File: src/rtl/uart_pkg.sv
// Shared UART definitions: state encodings, default bit period, frame width.
// Imported by both the receive and transmit paths.
package uart_pkg;

    localparam int UART_CYCLES = 10416;  // 100 MHz / 9600 baud
    localparam int DATA_BITS   = 8;

    typedef enum logic [2:0] {
        S_IDLE      = 3'd0,
        S_START     = 3'd1,
        S_DATA      = 3'd2,
        S_PARITY    = 3'd3,
        S_STOP      = 3'd4,
        S_WAIT_HIGH = 3'd5
    } uart_state_t;

endpackage

File: src/rtl/uart_rx_if.sv
// Receiver-side UART bundle: serial line in, byte and status strobes out.
// master = the receiver, slave = the byte consumer / line driver.
interface uart_rx_if;
    import uart_pkg::*;

    logic                 in;
    logic [DATA_BITS-1:0] data;
    logic                 valid;
    logic                 frame_err;
    logic                 parity_err;
    logic                 busy;

    modport master (input in, output data, valid, frame_err, parity_err, busy);
    modport slave  (output in, input data, valid, frame_err, parity_err, busy);

endinterface

File: src/rtl/uart_sync.sv
// Two-flop synchroniser for an asynchronous, idle-high input.
// Resets to 1 so a reset never looks like a falling edge downstream.
module uart_sync (
    input  logic clk,
    input  logic rst,
    input  logic d,
    output logic q
);
    logic meta;

    // Double-register the asynchronous input.
    always_ff @(posedge clk or posedge rst) begin
        if (rst) begin
            meta <= 1'b1;
            q    <= 1'b1;
        end else begin
            meta <= d;
            q    <= meta;
        end
    end

endmodule

File: src/rtl/uart_rx.sv
// UART receiver, 8N1 by default, sampling each bit at mid-bit.
// Define UART_RX_PARITY_EN for 8E1 frames with a parity_err strobe.
module uart_rx
    import uart_pkg::*;
#(
    parameter int CYCLES = UART_CYCLES
) (
    input  logic       clk,
    input  logic       rst,
    uart_rx_if.master  bus
);
    localparam int CW = (CYCLES > 2) ? $clog2(CYCLES) : 1;
    localparam logic [CW-1:0] CNT_BIT  = CW'(CYCLES - 1);
    localparam logic [CW-1:0] CNT_HALF = CW'(CYCLES / 2 - 1);
    localparam logic [2:0]    LAST_BIT = 3'(DATA_BITS - 1);

    uart_state_t          state, state_n;
    logic [CW-1:0]        cnt, cnt_n;
    logic [2:0]           bit_idx, bit_n;
    logic [DATA_BITS-1:0] shift, shift_n;
    logic [DATA_BITS-1:0] data_q, data_n;
    logic                 valid_q, valid_n;
    logic                 ferr_q, ferr_n;
    logic                 rx_s;
`ifdef UART_RX_PARITY_EN
    logic                 perr_q, perr_n;
    logic                 par_bad, par_bad_n;
`endif

    uart_sync u_sync (.clk(clk), .rst(rst), .d(bus.in), .q(rx_s));

    // State and datapath registers; reset abandons any frame in flight.
    always_ff @(posedge clk or posedge rst) begin
        if (rst) begin
            state   <= S_IDLE;
            cnt     <= '0;
            bit_idx <= '0;
            shift   <= '0;
            data_q  <= '0;
            valid_q <= 1'b0;
            ferr_q  <= 1'b0;
`ifdef UART_RX_PARITY_EN
            perr_q  <= 1'b0;
            par_bad <= 1'b0;
`endif
        end else begin
            state   <= state_n;
            cnt     <= cnt_n;
            bit_idx <= bit_n;
            shift   <= shift_n;
            data_q  <= data_n;
            valid_q <= valid_n;
            ferr_q  <= ferr_n;
`ifdef UART_RX_PARITY_EN
            perr_q  <= perr_n;
            par_bad <= par_bad_n;
`endif
        end
    end

    // Next-state, counters and strobes; counters clear on every state change.
    always_comb begin
        state_n = state;
        cnt_n   = cnt;
        bit_n   = bit_idx;
        shift_n = shift;
        data_n  = data_q;
        valid_n = 1'b0;
        ferr_n  = 1'b0;
`ifdef UART_RX_PARITY_EN
        perr_n    = 1'b0;
        par_bad_n = par_bad;
`endif
        case (state)
            S_IDLE: begin
                if (!rx_s) begin
                    state_n = S_START;
                    cnt_n   = '0;
                    bit_n   = '0;
                end
            end
            S_START: begin
                if (cnt == CNT_HALF) begin
                    // Still low at mid-start: real start bit, else a glitch.
                    state_n = rx_s ? S_IDLE : S_DATA;
                    cnt_n   = '0;
                    bit_n   = '0;
                end else begin
                    cnt_n = cnt + 1'b1;
                end
            end
            S_DATA: begin
                if (cnt == CNT_BIT) begin
                    shift_n[bit_idx] = rx_s;
                    cnt_n            = '0;
                    if (bit_idx == LAST_BIT) begin
`ifdef UART_RX_PARITY_EN
                        state_n = S_PARITY;
`else
                        state_n = S_STOP;
`endif
                        bit_n = '0;
                    end else begin
                        bit_n = bit_idx + 1'b1;
                    end
                end else begin
                    cnt_n = cnt + 1'b1;
                end
            end
`ifdef UART_RX_PARITY_EN
            S_PARITY: begin
                if (cnt == CNT_BIT) begin
                    // Even parity: the XOR of data and parity bit must be 0.
                    par_bad_n = rx_s ^ (^shift);
                    state_n   = S_STOP;
                    cnt_n     = '0;
                end else begin
                    cnt_n = cnt + 1'b1;
                end
            end
`endif
            S_STOP: begin
                if (cnt == CNT_BIT) begin
                    cnt_n = '0;
                    if (rx_s) begin
                        state_n = S_IDLE;
`ifdef UART_RX_PARITY_EN
                        if (par_bad) begin
                            perr_n = 1'b1;
                        end else begin
                            data_n  = shift;
                            valid_n = 1'b1;
                        end
`else
                        data_n  = shift;
                        valid_n = 1'b1;
`endif
                    end else begin
                        // Bad stop bit wins over parity; wait out any break.
                        ferr_n  = 1'b1;
                        state_n = S_WAIT_HIGH;
                    end
                end else begin
                    cnt_n = cnt + 1'b1;
                end
            end
            S_WAIT_HIGH: begin
                if (rx_s) begin
                    state_n = S_IDLE;
                    cnt_n   = '0;
                end
            end
            default: begin
                state_n = S_IDLE;
                cnt_n   = '0;
                bit_n   = '0;
            end
        endcase
    end

    assign bus.data      = data_q;
    assign bus.valid     = valid_q;
    assign bus.frame_err = ferr_q;
    assign bus.busy      = (state != S_IDLE);
`ifdef UART_RX_PARITY_EN
    assign bus.parity_err = perr_q;
`else
    assign bus.parity_err = 1'b0;
`endif

endmodule
File: src/flat_wrapper.sv
// flat-port wrapper written by rule: the top's interface ports become plain ports
module uart_rx_flat import uart_pkg::*;
#(
    parameter int CYCLES = UART_CYCLES
)
  (clk, rst, bus_in, bus_data, bus_valid, bus_frame_err, bus_parity_err, bus_busy);
  uart_rx_if bus_i ();
  input  logic clk;
  input  logic rst;
  input wire logic [$bits(bus_i.in)-1:0] bus_in;
  output wire logic [$bits(bus_i.data)-1:0] bus_data;
  output wire logic [$bits(bus_i.valid)-1:0] bus_valid;
  output wire logic [$bits(bus_i.frame_err)-1:0] bus_frame_err;
  output wire logic [$bits(bus_i.parity_err)-1:0] bus_parity_err;
  output wire logic [$bits(bus_i.busy)-1:0] bus_busy;
  assign bus_i.in = bus_in;
  assign bus_data = bus_i.data;
  assign bus_valid = bus_i.valid;
  assign bus_frame_err = bus_i.frame_err;
  assign bus_parity_err = bus_i.parity_err;
  assign bus_busy = bus_i.busy;
  uart_rx #(.CYCLES(CYCLES)) u_core (.clk(clk), .rst(rst), .bus(bus_i));
endmodule
File: config.mk
export PLATFORM = asap7
export DESIGN_NAME = uart_rx_flat
export DESIGN_NICKNAME = d
export VERILOG_FILES = /design/src/rtl/uart_pkg.sv /design/src/rtl/uart_rx_if.sv /design/src/rtl/uart_sync.sv /design/src/rtl/uart_rx.sv /design/src/flat_wrapper.sv
export SDC_FILE = /design/constraint.sdc
export NUM_CORES = 1
export LEC_CHECK = 0
export BUFFER_PORTS_ARGS = -buffer_cell BUFx2_ASAP7_75t_R
export CORE_ASPECT_RATIO = 1.4
export CORE_UTILIZATION = 44
export CORNER = WC
export CTS_CLUSTER_DIAMETER = 30
export CTS_CLUSTER_SIZE = 40
export DETAILED_ROUTE_END_ITERATION = 12
export HOLD_SLACK_MARGIN = 8.0
export SLEW_MARGIN = 20
export SYNTH_ARGS = -nofsm -noshare
export SYNTH_HDL_FRONTEND = slang
export SYNTH_HIERARCHICAL = 1
export SYNTH_MINIMUM_KEEP_SIZE = 0
export SYNTH_SLANG_ARGS = --single-unit
export TNS_END_PERCENT = 30
File: constraint.sdc
# times in ps, capacitances in fF
create_clock -name clk -period 800 [get_ports clk]
set_input_delay 160 -clock clk [delete_from_list [all_inputs] [get_ports clk]]
set_output_delay 160 -clock clk [all_outputs]
set_load 10 [all_outputs]
# Word-level counts from Yosys, hierarchy flattened
# Cells that the tools add are included.
# Widths: inputs -> output; s select.
word_totals:
  ff_bits: 40
  latch_bits: 0
  mem_bits_rw: 0
  mem_bits_ro: 0
  input_bits: 3
  output_inout_bits: 12
  wordCells: 65
  memories: 0
op_classes:
  add_sub_neg: 2
  n_mul: 0
  n_div: 0
  n_lt_le_gt_ge: 2
  n_eq_ne: 13
  shifts: 0
  mux: 28
  bitwise: 1
  reduce_logical: 10
op_table:
  columns: ["cell", "count"]
  rows:
  - ["$mux 14", 4]
  - ["$pmux 14 s4", 1]
  - ["$mux 3", 11]
  - ["$pmux 3 s5", 1]
  - ["$add 14x1->14 const B", 1]
  - ["$eq 14x13->1 const B", 1]
  - ["$eq 14x14->1 const B", 1]
  - ["$pmux 3 s4", 1]
  - ["$eq 3x3->1 const B", 3]
  - ["$bwmux 8", 1]
  - ["$ne 2x1->1 const B", 4]
  - ["$mux 1", 7]
  - ["$reduce_and 6->1", 1]
  - ["$lt 3x4->1 const B", 1]
  - ["$ne 2x2->1 const B", 2]
  - ["$reduce_and 2->1", 2]
  - ["$reduce_and 4->1", 1]
  - ["$reduce_or 2->1", 2]
  - ["$add 3x1->3 const B", 1]
  - ["$demux 1 s3", 1]
  - ["$eq 3x1->1 const B", 1]
  - ["$eq 3x2->1 const B", 1]
  - ["$ge 3x1->1 const B", 1]
  - ["$logic_not 3->1", 1]
  - ["other kinds (5)", 5]

# Logic depth before layout (Yosys ltp)
# Gate-level depths: netlist of run 1.
logic_depth:
  word_depth: 5
  ltp_mapped: 8
  depth_no_buf: 6

# Modules after synthesis
# Netlist of run 1, hierarchy kept.
modules_own_cells:
  columns: ["mod", "n_inst", "cells_per_inst", "area_per_inst_um2", "seq_area_each_um2"]
  rows:
  - ["uart_rx", 1, 219, 31.245, 14.405]
  - ["uart_sync", 1, 6, 1.021, 0.758]

# Worst setup path after synthesis of run 1
# OpenSTA, ideal clock, no wires.
synth_path:
  kind: "reg-to-reg"
  start: "reg u_core.cnt[0]"
  end: "reg u_core.cnt[2]"
  setup_ps: 10.6
  arrival_ps: 542.1
  t_required_ps: 789.4
  setup_slack_ps: 247.4
  path_stages_with_launch: 8
  path_buffers: 2
  period_less_slack_ps: 552.6
  cell_sequence: "DFFASRHQNx1 > OR4x1 > OR5x2 > OA21x2 > OR4x2 > BUFx6f > OA211x2 > BUFx6f"
synth_between:
  elab_chain_cells: 3
  word_cells_on_any_way: 6
  cone_classes: "add/sub (1); eq/ne (2); mux (3)"
synth_rtl:
  columns: ["element", "line", "source"]
  rows:
  - ["from (decl)", "uart_rx.sv:18", "logic [CW-1:0] cnt, cnt_n;"]
  - ["from (signal assigned)", "uart_rx.sv:48", "cnt <= cnt_n;"]
  - ["$add 14x1->14, or another cell as far along", "uart_rx.sv:89, uart_rx.sv:107, uart_rx.sv:144", null]
  - ["$mux 14, on equally long branches", "uart_rx.sv:83, uart_rx.sv:93, uart_rx.sv:123", null]
  - ["$pmux 14 s4 *", "uart_rx.sv:74", "case (state)"]
# Mark *: on every way between the ends. The rest lies on a longest branch, timed or not.
# A chain may end at the register's enable or synchronous reset.

# Worst setup path in the final report of run 1
layout_path:
  start: "reg u_core.cnt[0]"
  end: "reg u_core.cnt[8]"
# The elaborated chain is that of the path after synthesis.

==> reports/metrics.yaml, run 1 <==
place:
  gp_congestion: 0.5129
  dp_hpwl_um: 382.1
  numPortBuffers: 13
floorplanning:
  die_h_um: 12.13
  core_um2: 71.75
  rows: 37
  ios: 15
  dieWidth_um: 9.237
  die_area_um2: 112.1
  start_util: 0.4497
detailed_routing:
  wl_per_cell_um: 1.447
  vias: 2004
  drtIter0Drc: 21
  vias_per_cell: 5.894
  ant_nets: 0
  drc: 0
  drt_first_pass_iters: 3
  wl_um: 492
yosys:
  ys_warn_count: 34
  synth_xor_area_frac: 0.01988
  syn_area_per_cell_um2: 0.1434
  synth.distinct_cells: 31
  syn_inst: 225
  yosys.area_share.simple: 0.2553
  synth_ff_type: "DFFASRHQNx1"
  synth_comb_area_leader: "simple AND/OR/NAND/NOR gates"
  ys_async_sr_fraction: 1.000
  syn_area_um2: 32.27
  ys_seq_area_frac: 0.4700
  synth_compound_area_frac: 0.1636
  ys_ff_latch: 40
  yosys.area_share.adder: 0
clock_network:
  cts_sinks: 40
  ctsHoldBuffers: 0
  cts_buffers: 5
  clkTransAtPathRegs_ps: 54
  insertion_delay_ps: 78
  cts_root_buffer: "BUFx2"
  postCtsSetupRepairBufs: 0
  cts_buffer_depth: 2
  cts_resized: 0
  ctsHtreeMaxLevel: 2
  cts_tree: "done"
cells_and_area:
  diodes: 0
  final_nets: 268
  nFillCells: 410
  drive_above_1_share: 0.2895
  area_delta_synth_final_pct: 12.38
  mostFrequentLayoutCells: "DFFASRHQNx1 (40), TIEHIx1 (40), INVx1 (23), AND2x2 (23), BUFx2 (21)"
sta:
  finalMaxSlewViolations: 0
  rsz0062_at_grt: "false"
  skew_ps: 7.881
  max_clock_freq_mhz: 1785
  min_period_ps: 560.3
  worst_pin_slew_ps: 156.7
  hold_viol: 0
  hold_slack_ps: 70.32
  setup_viol: 0
  tns_ps: 0
  maxSlewHeadroom: 0.5104
  fin_crit_sh: 0.7004
global_route:
  grt_max_degree: 24
  first_global_vias: 1941
  overflow: 0
  grt_usage: 0.05835
  grt_pass1_wl_um: 873
run:
  cap_violations: 0
critical_path:
  slowest_delay_ps: 127
  cp_num_buf_inv: 0
  crit_arrival_ps: 633
  crit_path_start_kind: "flop"
  crit_chain: "OR4x1 -> OR5x2 -> OA21x2 -> OR4x2 -> OA211x2"
  crit_path_end_kind: "flop"
  critical_path_class: "reg -> reg"
  cp_top_family: "simple AND/OR/NAND/NOR gates"
  cpMaxStageDelayCell: "DFFASRHQNx1"
  cp.required_ps: 873
  crit_fanout: 14
power_and_ir_drop:
  ir_drop_uv: 606.4
  leakagePower_uw: 0.3915
  p_per_area_nw_per_um2: 1488
run_status:
  outcome: "finished clean"
min_path:
  hold_path_class: "in -> async"
## report_power, final
part	internal [uW]	switching (uW)	total (uW)
registers	26.5	0.0840	26.7
clock network	10.2	13.8	24.0
logic	0.330	2.63	3.26
total	37.0	16.5	53.9
## cells by family (layout without fill, tap and decap cells)
logic type | after synthesis | count (layout)
AOI/OAI and AO/OA | 45 | 45
DFF | 40 | 40
buffers and inverters | 46 | 49
other | 3 | 41
xor gates and xnor gates | 4 | 4
and+or+nand+nor | 87 | 87
## layout make-up
type	count	area, um2	share of cell area
Multi-Input combinational cell	136	14.16	0.3904
Tie cell	41	1.793	0.04946
Timing Repair Buffer	14	1.021	0.02815
Inverter	27	1.283	0.03538
Tap cell	74	2.158	0.05951
Sequential cell	40	15.16	0.4182
Clock buffer	8	0.6853	0.01890
## path summary, 6_finish.rpt
| check | slack [ps] | from | cells past startpoint | to |
|---|---|---|---|---|
| max | 240 | u_core/cnt[0] | 5 | u_core/cnt[8] |
| min | 70 | rst | 2 | u_core/u_sync/q |
| max reg2reg | 240 | u_core/cnt[0] | 5 | u_core/cnt[8] |
| min reg2reg | 74 | u_core/u_sync/meta | 1 | u_core/u_sync/q |
| max in group asynchronous | 548 | rst | 3 | u_core/shift[1] |
| min in group clk | 74 | u_core/u_sync/meta | 1 | u_core/u_sync/q |
## stage by stage
step	instances	setup slack [ps]	utilization	cell area, um2	total power [uW]
final	340	239.7	0.5054	36.26	53.95
after global routing	340	227.4	0.5054	36.26	56.11
after CTS	340	240.9	0.5054	36.26	54.74
after detailed placement	332	248.3	0.4958	35.58	30.90
after global placement	332	250.5	0.4958	35.58	30.89
after floorplan	263	247.4	-	33.93	30.54
## worst reg2reg max path, stage delays in order, from the launching register on
cell	delay (ps)
DFFASRHQNx1	127
OR4x1	82
OR5x2	109
OA21x2	60
OR4x2	101
OA211x2	76
## synthesized netlist by cell type, types with 4 or more instances
library cell  count  area (um2)
DFFASRHQNx1      40       15.16
INVx1            24       1.050
AND2x2           23       2.012
OAI21x1          18       2.100
OR3x1            17       1.487
BUFx2            16       1.166
AND3x1           11      0.9623
AOI21x1           8      0.9331
NAND2x1           8      0.6998
OR4x1             7      0.7144
NOR2x1            5      0.4374
OA211x2           5      0.5832
OA21x2            5      0.5103
OR4x2             4      0.4666
OR5x2             4      0.5249
## layer usage
metal / GRT usage / share of wire / wire length (um)
M2: 0.1108 / 0.36 / 177
M3: 0.1372 / 0.58 / 286
M4: 0.01405 / 0.033 / 16
M5: 0.01904 / 0.024 / 12
M6: 0 / 0 / 0
M7: 0 / 0 / 0
## sequential cells by signal (all words and copies together), names as in the netlist, 3 cells and up
name,flops
u_core/cnt,14
u_core/bus.data,8
u_core/shift,8
u_core/bit_idx,3
u_core/state,3
Power figures use the tool's default switching activity.
==> inputs of run 2 (changes only) <==
==> constraint.sdc (replaced) <==
# times in ps, capacitances in fF
create_clock -name clk -period 566 [get_ports clk]
set_input_delay 113.2 -clock clk [delete_from_list [all_inputs] [get_ports clk]]
set_output_delay 113.2 -clock clk [all_outputs]
set_load 10 [all_outputs]
==> reports/metrics.yaml, run 2 (synthesis gave the netlist of run 1 again) <==
critical_path:
  cp.required_ps: 644  # -229 ps
  crit_chain: "OR4x1 -> OR5x2 -> OA21x2 -> OR4x2 -> OA211x2"
  crit_arrival_ps: 613  # -20 ps
  crit_fanout: 14  # unchanged
  crit_path_start_kind: "flop"
  rr_worst_depth: 5  # unchanged
  cpMaxStageDelayCell: "DFFASRHQNx1"
  r2r_setup_slack_ps: 31  # -209 ps
  slowest_delay_ps: 118  # -9 ps
  crit_path_end_kind: "flop"
  r2r-end: "u_core/cnt[8]"
  timing.rr.start: "u_core/cnt[3]"
  critical_path_class: "reg -> reg"
clock_network:
  clkTransAtPathRegs_ps: 58  # +4 ps
  cts_sinks: 40  # unchanged
  cts_root_buffer: "BUFx2"
  cts_tree: "done"
  cts_buffer_depth: 2  # unchanged
  cts_buffers: 5  # unchanged
  postCtsSetupRepairBufs: 0  # unchanged
  ctsHtreeMaxLevel: 2  # unchanged
  insertion_delay_ps: 81  # +3 ps
  ctsHoldBuffers: 0  # unchanged
  cts_resized: 0  # unchanged
place:
  gp_congestion: 0.5127  # about the same
  numPortBuffers: 13  # unchanged
  dp_hpwl_um: 392.2  # +2.6%
detailed_routing:
  vias_per_cell: 5.816  # -1.3%
  wl_um: 517  # +5.1%
  drc: 0  # unchanged
  wl_per_cell_um: 1.490  # +3.0%
  vias: 2018  # +0.70%
  ant_nets: 0  # unchanged
  drt_first_pass_iters: 2  # -1
  drtIter0Drc: 39  # +86%
power_and_ir_drop:
  ir_drop_uv: 592.3  # -2.3%
  p_per_area_nw_per_um2: 1993  # +34%
  leakagePower_uw: 0.4050  # +3.5%
sta:
  rsz0062_at_grt: "false"
  hold_slack_ps: 17.08  # -53.23 ps
  min_period_ps: 535.0  # -25.36 ps
  setup_viol: 0  # unchanged
  maxSlewHeadroom: 0.5651  # +0.05468
  hold_viol: 0  # unchanged
  skew_ps: 8.089  # +0.2080 ps
  finalMaxSlewViolations: 0  # unchanged
  fin_crit_sh: 0.9452  # +0.2448
  worst_pin_slew_ps: 139.2  # -17.50 ps
  tns_ps: 0  # unchanged
  max_clock_freq_mhz: 1869  # +4.7%
cells_and_area:
  mostFrequentLayoutCells: "DFFASRHQNx1 (40), TIEHIx1 (40), BUFx2 (24), INVx1 (23), AND2x2 (23)"
  area_delta_synth_final_pct: 14.37
  multi_input_area_um2: 14.16  # unchanged
  diodes: 0  # unchanged
  largest_reg_flops: 14  # unchanged
  drive_above_1_share: 0.3077  # +0.01822
  nFillCells: 413  # +0.73%
  regMostFlops: "u_core/cnt"
  final_nets: 275  # +2.6%
  regArea_um2: 15.16  # unchanged
global_route:
  overflow: 0  # unchanged
  grt_usage: 0.06214  # +0.003793
  grt_pass1_wl_um: 920  # +5.4%
  first_global_vias: 2073  # +6.8%
  grt_max_degree: 35  # +46%
floorplanning:
  ios: 15  # unchanged
  dieWidth_um: 9.237  # unchanged
  die_h_um: 12.13  # unchanged
  core_um2: 71.75  # unchanged
  start_util: 0.4497  # unchanged
  rows: 37  # unchanged
  die_area_um2: 112.1  # unchanged
min_path:
  hold_path_class: "in -> async"
run_status:
  outcome: "finished clean"
run:
  cap_violations: 0  # unchanged
run 2: cell types whose count changed in the layout (fill, tap and decap cells not counted):
| cell | previous run | this run |
|---|---|---|
| BUFx8 | 1 | 0 |
| BUFx2 | 21 | 24 |
| INVx3 | 3 | 6 |
| BUFx6f | 0 | 1 |
| BUFx12 | 0 | 1 |
run 2: worst max-delay path by stage:
stage | start | to | slack (ps) | cells past startpoint
after floorplan | u_core/cnt[0] | u_core/cnt[2] | 13 | 7
after global placement | u_core/cnt[3] | u_core/cnt[11] | 45 | 5
after detailed placement | u_core/cnt[3] | u_core/cnt[8] | 39 | 5
after CTS | u_core/cnt[3] | u_core/cnt[8] | 33 | 5
after global routing | u_core/cnt[3] | u_core/cnt[8] | 18 | 5
final | u_core/cnt[3] | u_core/cnt[8] | 31 | 5
run 2: where the power goes:
part	switching, uW	total [uW]	internal, uW
clock network	21.7	30.7	8.97
registers	0.119	37.7	37.5
logic	3.80	5.12	1.00
run 2: through the flow:
step / power, uW / cells / instance area, um2 / util / setup slack, ps
after floorplan: 43.01 / 263 / 33.93 / - / 13.37
after global routing: 76.40 / 347 / 36.90 / 0.5143 / 17.53
after global placement: 43.54 / 337 / 35.94 / 0.5009 / 44.79
after CTS: 73.77 / 345 / 36.52 / 0.5090 / 33.35
final: 73.55 / 347 / 36.90 / 0.5143 / 31.02
after detailed placement: 43.53 / 337 / 35.94 / 0.5009 / 38.75
run 2: area by class of cell:
type                    count  area share
clock inverters             3    0.005927
tie cells                  41     0.04860
repair buffers             21     0.04781
inverters                  27     0.03477
multi-input cells         136      0.3836
well taps                  74     0.05847
flip-flops and latches     40      0.4109
clock buffers               5    0.009878
run 2: critical path: cells and delay by family, from the launching register on:
kind	cells	cell delay [ps]
AO/OA/AOI/OAI	2	136
AND/OR/NAND/NOR	3	277
flip-flops	1	118
run 2: metal layers:
metal | up-vias | routed length (um) | GRT usage | part of all wire
M4 | 14 | 16 | 0.01477 | 0.031
M3 | 48 | 300 | 0.1441 | 0.58
M5 | 0 | 13 | 0.02054 | 0.025
M7 | - | 0 | 0 | 0
M1 | 805 | - | - | -
M2 | 1151 | 187 | 0.1205 | 0.36
M6 | 0 | 0 | 0 | 0
